### src/rtl/regfile_pkg.sv
// Shared types and constants for the register-file writeback arbiter.
package regfile_pkg;

  localparam int REG_ADDR_W = 5;
  localparam int DATA_W     = 32;
  localparam int NUM_REGS   = 1 << REG_ADDR_W;

  // One buffered writeback: destination register and its data.
  typedef struct packed {
    logic [REG_ADDR_W-1:0] rd;
    logic [DATA_W-1:0]     data;
  } wb_req_t;

  // Which FIFO head owns the register-file write port this cycle.
  typedef enum logic [1:0] {
    GNT_NONE,
    GNT_ALU,
    GNT_MEM
  } grant_e;

  // One-hot of a destination register, or zero when the entry is not valid.
  function automatic logic [NUM_REGS-1:0] rd_onehot(input logic                  valid,
                                                    input logic [REG_ADDR_W-1:0] rd);
    rd_onehot = valid ? (NUM_REGS'(1) << rd) : '0;
  endfunction

endpackage

### src/rtl/wb_fifo2.sv
// Two-entry in-order FIFO of writeback requests. Slot 0 is always the head;
// a pop shifts slot 1 forward. Also exports the one-hot destination mask of
// the entries it will hold after the coming edge.
module wb_fifo2
  import regfile_pkg::*;
(
  input  logic                clk,
  input  logic                rst_n,
  input  logic                i_push,
  input  wb_req_t             i_push_req,
  input  logic                i_pop,
  output logic [1:0]          o_count,
  output wb_req_t             o_head,
  output logic [NUM_REGS-1:0] o_nxt_mask
);

  logic [1:0] r_count;
  wb_req_t    r_slot0;
  wb_req_t    r_slot1;

  logic [1:0] w_count_nxt;
  wb_req_t    w_slot0_nxt;
  wb_req_t    w_slot1_nxt;

  // Next state: apply the pop first, then place a push in the first free slot.
  always_comb begin
    // NOTE: every output of this block gets a default first, so no path leaves one unassigned and no latch is inferred.
    w_count_nxt = r_count;
    w_slot0_nxt = r_slot0;
    w_slot1_nxt = r_slot1;
    if (i_pop) begin
      w_slot0_nxt = r_slot1;
      w_count_nxt = r_count - 2'd1;
    end
    if (i_push) begin
      if (w_count_nxt == 2'd0) begin
        w_slot0_nxt = i_push_req;
      end else begin
        w_slot1_nxt = i_push_req;
      end
      w_count_nxt = w_count_nxt + 2'd1;
    end
  end

  // Occupancy register; the only state that reset has to clear.
  always_ff @(posedge clk) begin
    // NOTE: sequential state uses non-blocking '<=' so every flop samples pre-edge values; blocking '=' stays in always_comb.
    if (!rst_n) begin
      r_count <= 2'd0;
    end else begin
      r_count <= w_count_nxt;
    end
  end

  // Payload storage.
  always_ff @(posedge clk) begin
    // NOTE: the slots are deliberately not reset; r_count alone decides which of them hold live data.
    r_slot0 <= w_slot0_nxt;
    r_slot1 <= w_slot1_nxt;
  end

  assign o_count    = r_count;
  assign o_head     = r_slot0;
  assign o_nxt_mask = rd_onehot(w_count_nxt != 2'd0, w_slot0_nxt.rd)
                    | rd_onehot(w_count_nxt == 2'd2, w_slot1_nxt.rd);

endmodule

### src/rtl/regfile_wb_arbiter.sv
// Writeback arbiter: buffers ALU and MEM results in two 2-entry FIFOs and
// drives the single register-file write port, MEM first with an ALU
// anti-starvation override. Optional macro REGWB_BYPASS_EN adds a
// write-to-read bypass on the BusA/BusB read tap.
module regfile_wb_arbiter
  import regfile_pkg::*;
#(
  parameter int STARVE_MAX = 3
) (
  input  logic                  clk,
  input  logic                  rst_n,
  input  logic                  alu_valid,
  input  logic [REG_ADDR_W-1:0] alu_rd,
  input  logic [DATA_W-1:0]     alu_data,
  output logic                  alu_ready,
  input  logic                  mem_valid,
  input  logic [REG_ADDR_W-1:0] mem_rd,
  input  logic [DATA_W-1:0]     mem_data,
  output logic                  mem_ready,
  output logic                  RegWr,
  output logic [REG_ADDR_W-1:0] RW,
  output logic [DATA_W-1:0]     BusW,
  output logic [NUM_REGS-1:0]   pend_mask,
  input  logic [REG_ADDR_W-1:0] RA,
  input  logic [REG_ADDR_W-1:0] RB,
  input  logic [DATA_W-1:0]     BusA_in,
  input  logic [DATA_W-1:0]     BusB_in,
  output logic [DATA_W-1:0]     BusA_out,
  output logic [DATA_W-1:0]     BusB_out
);

  localparam int STARVE_W = ($clog2(STARVE_MAX + 1) > 2) ? $clog2(STARVE_MAX + 1) : 2;
  localparam logic [STARVE_W-1:0] STARVE_LIM = STARVE_W'(STARVE_MAX);

  logic [1:0]          w_alu_count;
  logic [1:0]          w_mem_count;
  wb_req_t             w_alu_head;
  wb_req_t             w_mem_head;
  logic [NUM_REGS-1:0] w_alu_nxt_mask;
  logic [NUM_REGS-1:0] w_mem_nxt_mask;
  logic                w_alu_push;
  logic                w_mem_push;
  logic                w_alu_hv;
  logic                w_mem_hv;
  grant_e              w_grant;
  logic [STARVE_W-1:0] r_starve;
  logic [NUM_REGS-1:0] r_pend_mask;

  // Ready depends only on registered occupancy; held low during reset.
  assign alu_ready  = rst_n && (w_alu_count < 2'd2);
  assign mem_ready  = rst_n && (w_mem_count < 2'd2);
  // Writes to r0 are acknowledged but never buffered.
  assign w_alu_push = alu_valid && alu_ready && (alu_rd != '0);
  assign w_mem_push = mem_valid && mem_ready && (mem_rd != '0);
  assign w_alu_hv   = (w_alu_count != 2'd0);
  assign w_mem_hv   = (w_mem_count != 2'd0);

  wb_fifo2 u_alu_fifo (
    .clk        (clk),
    .rst_n      (rst_n),
    .i_push     (w_alu_push),
    .i_push_req ('{rd: alu_rd, data: alu_data}),
    .i_pop      (w_grant == GNT_ALU),
    .o_count    (w_alu_count),
    .o_head     (w_alu_head),
    .o_nxt_mask (w_alu_nxt_mask)
  );

  wb_fifo2 u_mem_fifo (
    .clk        (clk),
    .rst_n      (rst_n),
    .i_push     (w_mem_push),
    .i_push_req ('{rd: mem_rd, data: mem_data}),
    .i_pop      (w_grant == GNT_MEM),
    .o_count    (w_mem_count),
    .o_head     (w_mem_head),
    .o_nxt_mask (w_mem_nxt_mask)
  );

  // MEM wins contention unless ALU has already waited STARVE_MAX grants.
  always_comb begin
    w_grant = GNT_NONE;
    if (w_alu_hv && w_mem_hv) begin
      w_grant = (r_starve == STARVE_LIM) ? GNT_ALU : GNT_MEM;
    end else if (w_alu_hv) begin
      w_grant = GNT_ALU;
    end else if (w_mem_hv) begin
      w_grant = GNT_MEM;
    end
  end

  // Register-file write port driven from the granted head; silent in reset.
  always_comb begin
    RegWr = 1'b0;
    RW    = '0;
    BusW  = '0;
    if (rst_n) begin
      case (w_grant)
        GNT_ALU: begin
          RegWr = 1'b1;
          RW    = w_alu_head.rd;
          BusW  = w_alu_head.data;
        end
        GNT_MEM: begin
          RegWr = 1'b1;
          RW    = w_mem_head.rd;
          BusW  = w_mem_head.data;
        end
        default: ;
      endcase
    end
  end

  // Count consecutive MEM wins while ALU waits; saturate at the limit.
  always_ff @(posedge clk) begin
    if (!rst_n) begin
      r_starve <= '0;
    end else if (w_grant == GNT_ALU || !w_alu_hv) begin
      r_starve <= '0;
    end else if (w_grant == GNT_MEM && r_starve != STARVE_LIM) begin
      r_starve <= r_starve + STARVE_W'(1);
    end
  end

  // Registered pending mask of every entry held after this edge.
  always_ff @(posedge clk) begin
    if (!rst_n) begin
      r_pend_mask <= '0;
    end else begin
      r_pend_mask <= w_alu_nxt_mask | w_mem_nxt_mask;
    end
  end

  assign pend_mask = r_pend_mask;

`ifdef REGWB_BYPASS_EN
  // Forward the in-flight write onto a matching read port (never r0).
  assign BusA_out = (RegWr && RW == RA && RA != '0) ? BusW : BusA_in;
  assign BusB_out = (RegWr && RW == RB && RB != '0) ? BusW : BusB_in;
`else
  // Read tap passes straight through; read addresses are not needed.
  assign BusA_out = BusA_in;
  assign BusB_out = BusB_in;
  logic w_unused_rd;
  assign w_unused_rd = ^{RA, RB};
`endif

endmodule

### config.mk
export PLATFORM = asap7
export DESIGN_NAME = regfile_wb_arbiter
export DESIGN_NICKNAME = d
export VERILOG_FILES = /design/src/rtl/regfile_pkg.sv /design/src/rtl/wb_fifo2.sv /design/src/rtl/regfile_wb_arbiter.sv
export SDC_FILE = /design/constraint.sdc
export NUM_CORES = 1
export LEC_CHECK = 0
export ABC_AREA = 1
export BUFFER_PORTS_ARGS = -buffer_cell BUFx2_ASAP7_75t_R
export CORE_UTILIZATION = 40
export CORNER = TC
export DETAILED_ROUTE_END_ITERATION = 16
export PLACE_DENSITY = 0.66
export SKIP_CTS_REPAIR_TIMING = 1
export SYNTH_ARGS = -nofsm -noshare
export SYNTH_HDL_FRONTEND = slang
export SYNTH_SLANG_ARGS = --single-unit
### constraint.sdc
# times in ps, capacitances in fF
create_clock -name clk -period 460 [get_ports clk]
set_input_delay 23 -clock clk [delete_from_list [all_inputs] [get_ports clk]]
set_output_delay 23 -clock clk [all_outputs]
set_load 2 [all_outputs]
Word-level counts from Yosys, hierarchy flattened
Cells that the tools add are included.
{ "op_classes": {"add_sub_neg": 5, "magnitude_cmp": 2, "n_eq_ne": 6, "shift": 4, "mux": 28, "bitwise": 6, "reduce_logical": 22} }
{ "op_table": {"columns": ["op", "count"], "rows": [
  ["two-way mux 37 bit", 10],
  ["two-way mux 32 bit", 5],
  ["left shift 1 x 5 -> 32 bit (first input constant)", 4],
  ["bitwise OR 32 bit", 3],
  ["one-hot mux 32 bit (2 select lines)", 1],
  ["two-way mux 2 bit", 8],
  ["one-hot mux 5 bit (2 select lines)", 1],
  ["nonzero test 5 bit", 2],
  ["equality test 2 bit (second input constant)", 4],
  ["logical AND 1 bit", 8],
  ["nonzero test 2 bit", 4],
  ["adder 2 x 1 -> 2 bit (second input constant)", 3],
  ["two-way mux 5 bit", 1],
  ["zero test 2 bit", 2],
  ["< comparator 2 bit (second input constant)", 2],
  ["AND reduction 2 bit", 2],
  ["OR reduction 2 bit", 2],
  ["subtractor 2 x 1 -> 2 bit (second input constant)", 2],
  ["inverter 1 bit", 3],
  ["equality test 2 x 1 -> 1 bit (second input constant)", 1],
  ["two-way mux 1 bit", 2],
  ["!= test 2 bit (second input constant)", 1],
  ["zero test 1 bit", 1],
  ["logical OR 1 bit", 1]
]} }
{ "word_totals": {"ff_bits": 186, "in_bits": 152, "out_inout_bits": 136, "wordCells": 85} }

Longest topological paths before layout
Gate-level depths: netlist of the first run.
{ "depth": {"word_depth": 13, "ltp_mapped": 14, "depth_no_buf": 12} }

Hierarchy
A second synthesis of the first run with hierarchy kept.
{ "hier_totals": {"cells_unflattened": 1358, "hier_area_um2": 170.907} }
{ "modules_own_cells": {"columns": ["module", "n_inst", "cells_each", "area_per_inst_um2", "seq_area_each_um2"], "rows": [
  ["wb_fifo2 at u_alu_fifo", 1, 520, 67.301, 22.162],
  ["wb_fifo2 at u_mem_fifo", 1, 519, 66.601, 22.162],
  ["regfile_wb_arbiter", 1, 319, 37.004, 9.914]
]} }

Worst setup path after synthesis of the first run
OpenSTA, ideal clock, no wires.
{ "synth_timing": {"path_type": "register to register", "startpoint": "reg r_starve[0]", "endpoint": "reg r_pend_mask[10], in the netlist pend_mask[10]", "setup_ps": 21.5, "arrival_ps": 364.1, "required_time_ps": 438.5, "path_slack_ps": 74.4, "path_stages_with_launch": 13, "path_buffers": 2, "synth_period_minus_slack_ps": 385.6, "cell_sequence": "DFFHQNx1 > NOR2x2 > NAND2x2 > BUFx3 > NAND3x1 > AOI21x1 > BUFx3 > NAND2x1 > NAND2x1 > NAND3x1 > NOR3x1 > NOR2x1 > AOI21x1"} }
{ "synth_via": {"elab_chain_cells": 12, "elab_cells_between_ends": 38, "classes_between": "add/sub (2); eq/ne (5); shift (4); mux (20); bitwise (3); reduce/logical (4)"} }
{ "synth_rtl": {"columns": ["element", "line_no", "rtl"], "rows": [
  ["from (decl)", "regfile_wb_arbiter.sv:46", "logic [STARVE_W-1:0] r_starve;"],
  ["from (signal assigned)", "regfile_wb_arbiter.sv:121", "r_starve <= r_starve + STARVE_W'(1);"],
  ["equality test 2 bit *", "regfile_wb_arbiter.sv:84", "w_grant = (r_starve == STARVE_LIM) ? GNT_ALU : GNT_MEM;"],
  ["two-way mux 2 bit *", "regfile_wb_arbiter.sv:84", null],
  ["two-way mux 2 bit *", "regfile_wb_arbiter.sv:83", "if (w_alu_hv && w_mem_hv) begin"],
  ["parallel branches: the longest is 8 deep, another holds adder 2 x 1 -> 2 bit", null, null],
  ["bitwise OR 32 bit *", "regfile_wb_arbiter.sv:130", "r_pend_mask <= w_alu_nxt_mask | w_mem_nxt_mask;"],
  ["to (signal assigned)", "regfile_wb_arbiter.sv:130", null],
  ["to (decl)", "regfile_wb_arbiter.sv:47", "logic [NUM_REGS-1:0] r_pend_mask;"]
]} }
Every way passes the cells marked *.
A chain may end at the register's enable or synchronous reset.

==> qor.csv, run 1 <==
stage,metric,value,unit
logic_synthesis,Cells after Synth,1304,
cells_and_area,Finished Cell Area,197,sq um
logic_synthesis,simple-gate share of the synthesized area,34.9,%
floorplanning,# IOs,288,
placed_design,PortBufs,149,
placed_design,dpl hpwl,2810,um
cells_and_area,fraction of layout cells with a size suffix above 1,35.9,%
critical_path,Worst Setup Start Kind,flip-flop,
power,NetSw,0.681,mW
clock_tree,maximum buffer depth of the clock tree,2,
global_routing,largest net degree at the start of global routing,69,
critical_path,CP Class,reg2reg,
cells_and_area,ANT cells,0,
logic_synthesis,Synth Area per Inst,0.126,sq um
critical_path,Crit Path Max Fanout,17,
power,Pleak,163,nW
global_routing,Total GRT Usage,9.29,%
run,Max Cap Violations,0,
global_routing,global-route wire length before repair,5700,um
floorplanning,Initial Util,40.6,%
drt,via count,12500,
placed_design,DP Worst Slack,15.9,ps
sta,Slew HR,27.7,%
cells_and_area,Layout Nets,1787,
sta,actual slew at the worst max-slew pin,231,ps
run_status,status,finished clean,
sta,f_max,2280,MHz
power,Switching Fraction,36.5,%
clock_tree,cts bufs inserted,17,
sta,setup TNS,0,ps
power,Clock Power Share,21.8,%
logic_synthesis,post-synthesis sequential area ratio,33.1,%
drt,via-per-instance ratio,6.97,
drt,WL per Instance,2.26,um
sta,final hold violations,0,
logic_synthesis,Synthesis Warnings,1,
clock_tree,"Reg clk slew, reported paths",20,ps
logic_synthesis,main area contributors after synthesis,"DFFHQNx1, NOR3x1, NOR2x1",
cells_and_area,synth-to-layout area growth,20.2,%
drt,Routed M2 length,1460,um
drt,Iteration-0 DRC Markers,435,
placed_design,RePlAce Congestion,0.579,
logic_synthesis,main combinational cell family by area after synthesis,simple AND/OR/NAND/NOR gates,
critical_path,element type at the critical path end,flip-flop,
floorplanning,core area,404,sq um
drt,drt pass-1 iters,4,
sta,post-route worst setup slack,21.2,ps
floorplanning,die height,22.2,um
clock_tree,Worst-Skew Late Latency,87,ps
floorplanning,die width,22.2,um
logic_synthesis,syn nets,1456,
power,Flop pwr share,40.3,%
power,Max VDD drop,3.97,mV
logic_synthesis,synth unique cells,30,
sta,final setup fails,0,
clock_tree,H-tree depth,4,
drt,final antenna-violating net count,0,
power,Power Total,1.87,mW
logic_synthesis,post-synth top area cell,DFFHQNx1,
power,Logic pwr share,37.9,%
floorplanning,die area,494,sq um
logic_synthesis,ys async rst share,0,%
hold_path,HP Class,in2reg,
clock_tree,CTS root buf,BUFx4,
drt,DR WL M4,432,um
floorplanning,cell row count,74,
sta,"Slew Viols, Final",0,
power,Power Dens Cells,9480,nW/um^2
global_routing,vias in the first global route,10300,
clock_tree,TritonCTS clock tree,done,
drt,Routed M3 length,2040,um
clock_tree,Clock Sinks,186,
critical_path,CP Data Arrival Time,512,ps
drt,# DRC,0,
power,Internal Power,1.18,mW
drt,drt total wl,4060,um
sta,skew final,6.73,ps
critical_path,Critical Path RT,534,ps
logic_synthesis,Synth Register Bits,186,
logic_synthesis,ys flop type,DFFHQNx1,
global_routing,Congestion Overflow GR,0,
sta,unrepaired setup endpoints after global routing,no,
sta,Final min period,439,ps
placed_design,DP Area,169,sq um
logic_synthesis,Synth Cell Area,164,sq um
logic_synthesis,area share of the largest cell type after synthesis,33.1,%
logic_synthesis,Compound-Gate Fraction of Synth Area,18.9,%
logic_synthesis,adder-cell share of the synthesized area,0,%
logic_synthesis,XOR/XNOR Fraction of Synth Area,0.196,%
sta,Hold Slack,3.75,ps
drt,uppermost layer routed,M6,
sta,period utilization,95.4,%
-- per-layer routing --
layer  track usage (%)  vias to the layer above
M2                21.1                     6617
M6               0.565                        0
M1                   -                     4933
M7                   0                        -
M5                2.49                       38
M3                18.5                      761
M4                2.90                      164
-- layout by cell type, fill, tap and decap left out, drive strengths merged --
cell type	instances
BUF	482
INV	211
DFFHQN	186
NOR2	148
NOR3	128
AND3	70
AO21	69
AO221	64
NAND2	64
AND2	50
AOI21	48
OAI21	38
AO32	36
NAND3	35
OA21	5
AOI211	4
CKINVDC	4
XOR2	2
OR2	1
OR3	1
OAI22	1
-- synthesized netlist by cell type, types with 38 or more instances --
master and number:
OAI21x1 38, NAND2x1 44, BUFx2 128, INVx1 192
NOR2x1 142, AO21x1 69, AND3x1 70, AO221x1 64
NOR3x1 128, AND2x2 48, AOI21x1 48, DFFHQNx1 186
-- cell families after synthesis --
logic type | count (synthesis)
AO/OA/AOI/OAI | 265
XOR/XNOR | 2
buffers and inverters | 354
flip-flops | 186
AND/OR/NAND/NOR | 497
-- worst max-delay path: stages, from the launching register on --
cell	delay, ps
DFFHQNx1	71
AND2x4	28
NAND2x1	10
AOI21x1	51
NAND2x2	34
BUFx3	44
NAND2x2	31
NAND2x2	16
NAND2x2	52
NOR3x1	39
NOR2x1	25
AOI21x1	14
-- flip-flops by register name (all words and copies together), names as in the netlist --
name	cells
u_alu_fifo.o_head	37
u_mem_fifo.o_head	37
u_mem_fifo.r_slot1	37
u_mem_fifo.o_count	2
u_alu_fifo.o_count	2
u_alu_fifo.r_slot1	37
r_starve	2
pend_mask	32
-- stage by stage --
stage / instances / util, %
2_1_floorplan: 1304 / -
3_3_place_gp: 1476 / 42.0
3_5_place_dp: 1476 / 42.0
4_1_cts: 1507 / 43.5
5_1_grt: 1795 / 48.8
6_report: 1795 / 48.8
-- cell type report --
cell class / count / area, sq um
Fill cell: 1988 / 207
Multi-Input combinational cell: 764 / 88.4
Sequential cell: 186 / 54.2
Timing Repair Buffer: 463 / 34.5
Inverter: 203 / 9.20
Tap cell: 148 / 4.32
Clock buffer: 19 / 3.92
Clock inverter: 12 / 2.22
-- final timing paths --
check / from / to / slack, ps / cells after the start
max reg2reg: u_alu_fifo.o_count[1]$_SDFF_PN0_ / pend_mask[21]$_SDFF_PN0_ / 21 / 11
max: u_alu_fifo.o_count[1]$_SDFF_PN0_ / pend_mask[21]$_SDFF_PN0_ / 21 / 11
min: alu_rd[1] / u_alu_fifo.r_slot1[33]$_DFF_P_ / 4 / 4
min reg2reg: u_mem_fifo.r_slot1[36]$_DFF_P_ / u_mem_fifo.r_slot1[36]$_DFF_P_ / 62 / 1
-- power by group through the flow --
stage / Combinational, mW / Sequential, mW / Clock, mW
after floorplan: 0.552 / 0.765 / 0
after global placement: 0.617 / 0.770 / 0
after detailed placement: 0.622 / 0.771 / 0
after CTS: 0.625 / 0.752 / 0.409
after global routing: 0.739 / 0.758 / 0.422
final: 0.708 / 0.752 / 0.406
(Power assumes the default switching activity.)
==> inputs of run 2 (changes only) <==
--- a/config.mk
+++ b/config.mk
@@ -7,8 +7,10 @@
 export LEC_CHECK = 0
 export ABC_AREA = 1
 export BUFFER_PORTS_ARGS = -buffer_cell BUFx2_ASAP7_75t_R
+export CORE_ASPECT_RATIO = 0.6
 export CORE_UTILIZATION = 40
 export CORNER = TC
+export CTS_BUF_LIST = BUFx4_ASAP7_75t_R
 export DETAILED_ROUTE_END_ITERATION = 16
 export PLACE_DENSITY = 0.66
 export SKIP_CTS_REPAIR_TIMING = 1
==> constraint.sdc (replaced) <==
# times in ps, capacitances in fF
create_clock -name clk -period 550 [get_ports clk]
set_input_delay 27.5 -clock clk [delete_from_list [all_inputs] [get_ports clk]]
set_output_delay 27.5 -clock clk [all_outputs]
set_load 2 [all_outputs]
==> run 2 against run 1 <==
Against the previous run: core utilization shrank 0.87 points; global-route usage shrank 0.21 points; setup slack gained 16 ps; non-clock buffer count shrank 32; via count grew 1.4%; wire length is essentially flat; clock power shrank 40%; cell count shrank 2.0%; power shrank 22%; register-to-register slack gained 16 ps; largest cell class unchanged; largest power group unchanged; highest routed layer unchanged.
==> qor.csv, run 2 (same netlist as run 1, synthesis figures left out) <==
stage,metric,value,unit
power,Flop pwr share,42.9,%
global_routing,vias in the first global route,9835,
clock_tree,H-tree depth,4,
cells_and_area,Layout Nets,1755,
drt,Routed M2 length,1700,um
clock_tree,Clock Sinks,186,
hold_path,Hold Crit Start,mem_rd[0],
cells_and_area,fraction of layout cells with a size suffix above 1,34.7,%
floorplanning,core area,401,sq um
critical_path,element type at the critical path end,flip-flop,
power,Pleak,154,nW
sta,actual slew at the worst max-slew pin,237,ps
power,Power Total,1.46,mW
drt,drt total wl,4060,um
placed_design,RePlAce Congestion,0.594,
sta,unrepaired setup endpoints after global routing,no,
drt,# DRC,0,
sta,Slew HR,26.0,%
global_routing,Total GRT Usage,9.08,%
hold_path,Hold Path Depth,4,
sta,period utilization,93.1,%
run,Max Cap Violations,0,
critical_path,Worst R2R End,pend_mask[17]$_SDFF_PN0_,
clock_tree,TritonCTS clock tree,done,
critical_path,CP Class,reg2reg,
placed_design,dpl hpwl,2850,um
critical_path,r2r worst-path depth,11,
drt,Iteration-0 DRC Markers,363,
global_routing,global-route wire length before repair,5550,um
drt,DR WL M4,428,um
floorplanning,Initial Util,40.8,%
sta,Final min period,512,ps
power,Logic pwr share,40.3,%
drt,via count,12700,
run_status,status,finished clean,
critical_path,Crit Path Max Fanout,43,
cells_and_area,synth-to-layout area growth,17.5,%
cells_and_area,Finished Cell Area,192,sq um
critical_path,Reg-to-Reg Start,u_alu_fifo.o_count[1]$_SDFF_PN0_,
clock_tree,"Reg clk slew, reported paths",33,ps
clock_tree,Worst-Skew Late Latency,81,ps
power,Max VDD drop,3.91,mV
drt,WL per Instance,2.31,um
sta,skew final,6.33,ps
floorplanning,die height,17.7,um
power,Switching Fraction,39.0,%
sta,final hold violations,0,
drt,Routed M3 length,1760,um
sta,final setup fails,0,
critical_path,Critical Path RT,623,ps
power,Clock Power Share,16.8,%
hold_path,Hold Path End,u_mem_fifo.r_slot1[32]$_DFF_P_,
placed_design,DP Area,168,sq um
floorplanning,die width,28.1,um
critical_path,Worst Setup Start Kind,flip-flop,
drt,drt pass-1 iters,4,
hold_path,HP Class,in2reg,
global_routing,largest net degree at the start of global routing,69,
clock_tree,CTS root buf,BUFx4,
clock_tree,maximum buffer depth of the clock tree,2,
cells_and_area,Sequential Area,54.2,sq um
sta,"Slew Viols, Final",0,
cells_and_area,"commonest cells after routing, fill and taps aside","BUFx2, INVx1, DFFHQNx1",
critical_path,CP Data Arrival Time,586,ps
clock_tree,cts bufs inserted,17,
drt,via-per-instance ratio,7.21,
power,NetSw,0.570,mW
cells_and_area,"commonest non-fill, non-tap cell in the layout",BUFx2,
placed_design,PortBufs,149,
power,Power Dens Cells,7600,nW/um^2
critical_path,r2r setup slk,38,ps
global_routing,Congestion Overflow GR,0,
cells_and_area,FILL cells,1962,
cells_and_area,multi-input gate area in the final layout,88.4,sq um
floorplanning,# IOs,288,
floorplanning,cell row count,57,
floorplanning,die area,497,sq um
sta,f_max,1950,MHz
power,Internal Power,0.891,mW
drt,final antenna-violating net count,0,
cells_and_area,ANT cells,0,
sta,setup TNS,0,ps
## run 2: power groups by stage
stage,logic (mW),registers [mW],clock network [mW]
after floorplan,0.462,0.640,0
after global placement,0.514,0.644,0
after detailed placement,0.520,0.645,0
after CTS,0.521,0.627,0.246
after global routing,0.611,0.632,0.257
final,0.588,0.627,0.245
## run 2: metal layers
| metal | track usage (%) | share of wire [%] |
|---|---|---|
| M7 | 0 | 0 |
| M6 | 0.420 | 0.37 |
| M5 | 2.35 | 3.7 |
| M4 | 2.26 | 11 |
| M3 | 15.2 | 43 |
| M2 | 24.6 | 42 |
## run 2: area by class of cell
cell class / instances / share of cell area [%]
multi-input cells: 764 / 46.0
inverters: 203 / 4.78
flip-flops and latches: 186 / 28.2
well taps: 143 / 2.17
clock inverters: 14 / 1.46
clock buffers: 18 / 0.955
repair buffers: 431 / 16.5
## run 2: worst max-delay path by stage
stage,startpoint,endpoint,slack [ps],depth (start not counted)
2_1_floorplan,r_starve[0]$_SDFFE_PP0P_,pend_mask[10]$_SDFF_PN0_,164,12
3_3_place_gp,u_alu_fifo.o_count[1]$_SDFF_PN0_,pend_mask[21]$_SDFF_PN0_,62,11
3_5_place_dp,u_alu_fifo.o_count[1]$_SDFF_PN0_,pend_mask[28]$_SDFF_PN0_,56,11
4_1_cts,u_mem_fifo.o_count[1]$_SDFF_PN0_,BusW[27],43,7
5_1_grt,u_mem_fifo.o_count[1]$_SDFF_PN0_,BusW[27],15,7
6_report,u_alu_fifo.o_count[1]$_SDFF_PN0_,pend_mask[17]$_SDFF_PN0_,38,11
## run 2: critical path: stages, from the launching register on
cell,delay [ps]
DFFHQNx1,77
NAND2x2,46
NAND2x2,22
BUFx3,53
NAND2x1,49
NOR2x1,17
AO21x1,28
AND2x2,23
OAI21x1,90
NOR3x1,51
NOR2x1,20
AOI21x1,11
## run 2: stage by stage
step	setup WS, ps	hold WS, ps	std cells	util, %
after floorplan	164	35.7	1304	-
after global placement	62.0	53.6	1461	41.9
after detailed placement	56.1	54.0	1461	41.9
after CTS	42.7	-42.0	1493	43.1
after global routing	14.6	0.389	1759	47.9
final	37.7	5.95	1759	47.9
==> inputs of run 3 (changes only) <==
--- a/config.mk
+++ b/config.mk
@@ -7,12 +7,14 @@
 export LEC_CHECK = 0
 export ABC_AREA = 1
 export BUFFER_PORTS_ARGS = -buffer_cell BUFx2_ASAP7_75t_R
+export CELL_PAD_IN_SITES_DETAIL_PLACEMENT = 1
+export CELL_PAD_IN_SITES_GLOBAL_PLACEMENT = 1
 export CORE_ASPECT_RATIO = 0.6
 export CORE_UTILIZATION = 40
 export CORNER = TC
-export CTS_BUF_LIST = BUFx4_ASAP7_75t_R
+export CTS_BUF_LIST = BUFx2_ASAP7_75t_R BUFx4_ASAP7_75t_R BUFx8_ASAP7_75t_R
 export DETAILED_ROUTE_END_ITERATION = 16
-export PLACE_DENSITY = 0.66
+export PLACE_DENSITY = 0.81
 export SKIP_CTS_REPAIR_TIMING = 1
 export SYNTH_ARGS = -nofsm -noshare
 export SYNTH_HDL_FRONTEND = slang
==> constraint.sdc (replaced) <==
# times in ps, capacitances in fF
create_clock -name clk -period 490 [get_ports clk]
set_input_delay 24.5 -clock clk [delete_from_list [all_inputs] [get_ports clk]]
set_output_delay 24.5 -clock clk [all_outputs]
set_load 2 [all_outputs]
==> run 3 against run 2 <==
Against the previous run: non-clock buffer count is 120 lower; clock-buffer cell count stayed put; sequential power is 13% higher; combinational power is 6.8% higher; die area stayed put; first-iteration DRC count is 11% higher; sequential share of layout area is 1.0 points higher; critical path type is now reg2out.
==> qor.csv, run 3 (same netlist as run 1, synthesis figures left out) <==
stage,metric,value,unit
sta,f_max,2170,MHz
clock_tree,CTS root buf,BUFx8,
clock_tree,cts bufs inserted,17,
power,NetSw,0.651,mW
floorplanning,die height,17.7,um
clock_tree,"Reg clk slew, reported paths",21,ps
critical_path,Crit Path Max Fanout,68,
run,Max Cap Violations,0,
placed_design,RePlAce Congestion,0.588,
cells_and_area,"commonest cells after routing, fill and taps aside","BUFx2, INVx1, DFFHQNx1",
sta,final setup fails,0,
cells_and_area,fraction of layout cells with a size suffix above 1,29.5,%
clock_tree,maximum buffer depth of the clock tree,2,
global_routing,global-route wire length before repair,6050,um
run_status,status,finished clean,
drt,Iteration-0 DRC Markers,403,
global_routing,largest net degree at the start of global routing,69,
sta,skew final,5.34,ps
drt,via-per-instance ratio,7.51,
drt,# DRC,0,
clock_tree,H-tree depth,4,
drt,via count,12300,
critical_path,r2r setup slk,31,ps
power,Pleak,148,nW
floorplanning,die area,497,sq um
floorplanning,core area,401,sq um
sta,Slew HR,23.4,%
global_routing,Total GRT Usage,9.86,%
clock_tree,Worst-Skew Late Latency,68,ps
drt,WL per Instance,2.61,um
power,Max VDD drop,3.83,mV
floorplanning,die width,28.1,um
cells_and_area,"commonest non-fill, non-tap cell in the layout",BUFx2,
clock_tree,Clock Sinks,186,
floorplanning,Initial Util,40.8,%
critical_path,Critical Path RT,466,ps
drt,drt pass-1 iters,4,
clock_tree,TritonCTS clock tree,done,
sta,unrepaired setup endpoints after global routing,no,
cells_and_area,synth-to-layout area growth,13.3,%
power,Power Dens Cells,9080,nW/um^2
power,Internal Power,1.03,mW
sta,actual slew at the worst max-slew pin,245,ps
cells_and_area,final core occ,46.2,%
drt,drt total wl,4280,um
critical_path,element type at the critical path end,output pin,
sta,period utilization,93.9,%
global_routing,Congestion Overflow GR,0,
sta,"Slew Viols, Final",0,
placed_design,dpl hpwl,3050,um
power,Switching Fraction,38.6,%
sta,Final min period,460,ps
global_routing,vias in the first global route,10700,
critical_path,Worst Setup Start Kind,flip-flop,
floorplanning,cell row count,57,
power,Logic pwr share,37.3,%
sta,setup TNS,0,ps
placed_design,PortBufs,149,
critical_path,CP Class,reg2out,
power,Clock Power Share,20.7,%
cells_and_area,ANT cells,0,
hold_path,HP Class,in2reg,
floorplanning,# IOs,288,
power,Flop pwr share,42.0,%
cells_and_area,Layout Nets,1635,
critical_path,CP Data Arrival Time,436,ps
sta,final hold violations,0,
drt,final antenna-violating net count,0,
==> run 3: cell type report <==
type / instances / area (sq um)
Clock inverter: 14 / 3.08
Tap cell: 143 / 4.17
Fill cell: 2644 / 216
Inverter: 203 / 9.20
Multi-Input combinational cell: 764 / 88.4
Timing Repair Buffer: 311 / 23.3
Clock buffer: 18 / 3.15
Sequential cell: 186 / 54.2
==> run 3: worst max-delay path, stage by stage, from the launching register on <==
cell and delay (ps):
DFFHQNx1 80, AND2x4 42, OAI21x1 20, BUFx6f 25, INVx2 11, BUFx6f 24
AO32x1 68, AND2x2 24, BUFx2 21
==> run 3: path summary, 6_finish.rpt <==
| check | end | depth (start not counted) | from |
|---|---|---|---|
| worst max-delay path | BusW[29] | 8 | u_mem_fifo.o_count[1]$_SDFF_PN0_ |
| worst min register to register | u_mem_fifo.r_slot1[36]$_DFF_P_ | 1 | u_mem_fifo.r_slot1[36]$_DFF_P_ |
| worst max register to register | pend_mask[3]$_SDFF_PN0_ | 10 | u_mem_fifo.o_count[1]$_SDFF_PN0_ |
| worst min-delay path | u_alu_fifo.o_head[33]$_DFF_P_ | 3 | alu_rd[1] |
==> run 3: routing by layer <==
layer | wire length [um] | GRT usage, %
M2 | 1730 | 24.4
M3 | 1930 | 17.7
M4 | 451 | 3.43
M5 | 165 | 2.70
M6 | 7 | 0.247
M7 | 0 | 0
==> run 3: power groups by stage <==
stage                     combinational, mW  sequential [mW]  clock, mW
after floorplan                       0.518            0.718          0
after global placement                0.581            0.722          0
after detailed placement              0.593            0.726          0
after CTS                             0.595            0.707      0.350
after global routing                  0.654            0.713      0.365
final                                 0.628            0.708      0.349
==> run 3: metrics by stage <==
step | power [mW] | hold slack, ps | instance area [sq um] | worst slack (ps) | instances
4_1_cts | 1.65 | -27.8 | 175 | 20.8 | 1498
2_1_floorplan | 1.24 | 32.7 | 164 | 104 | 1304
5_1_grt | 1.73 | -0.650 | 186 | 12.0 | 1639
3_5_place_dp | 1.32 | 49.0 | 169 | 43.6 | 1466
6_report | 1.69 | 3.75 | 186 | 29.8 | 1639
3_3_place_gp | 1.30 | 49.0 | 169 | 54.5 | 1466
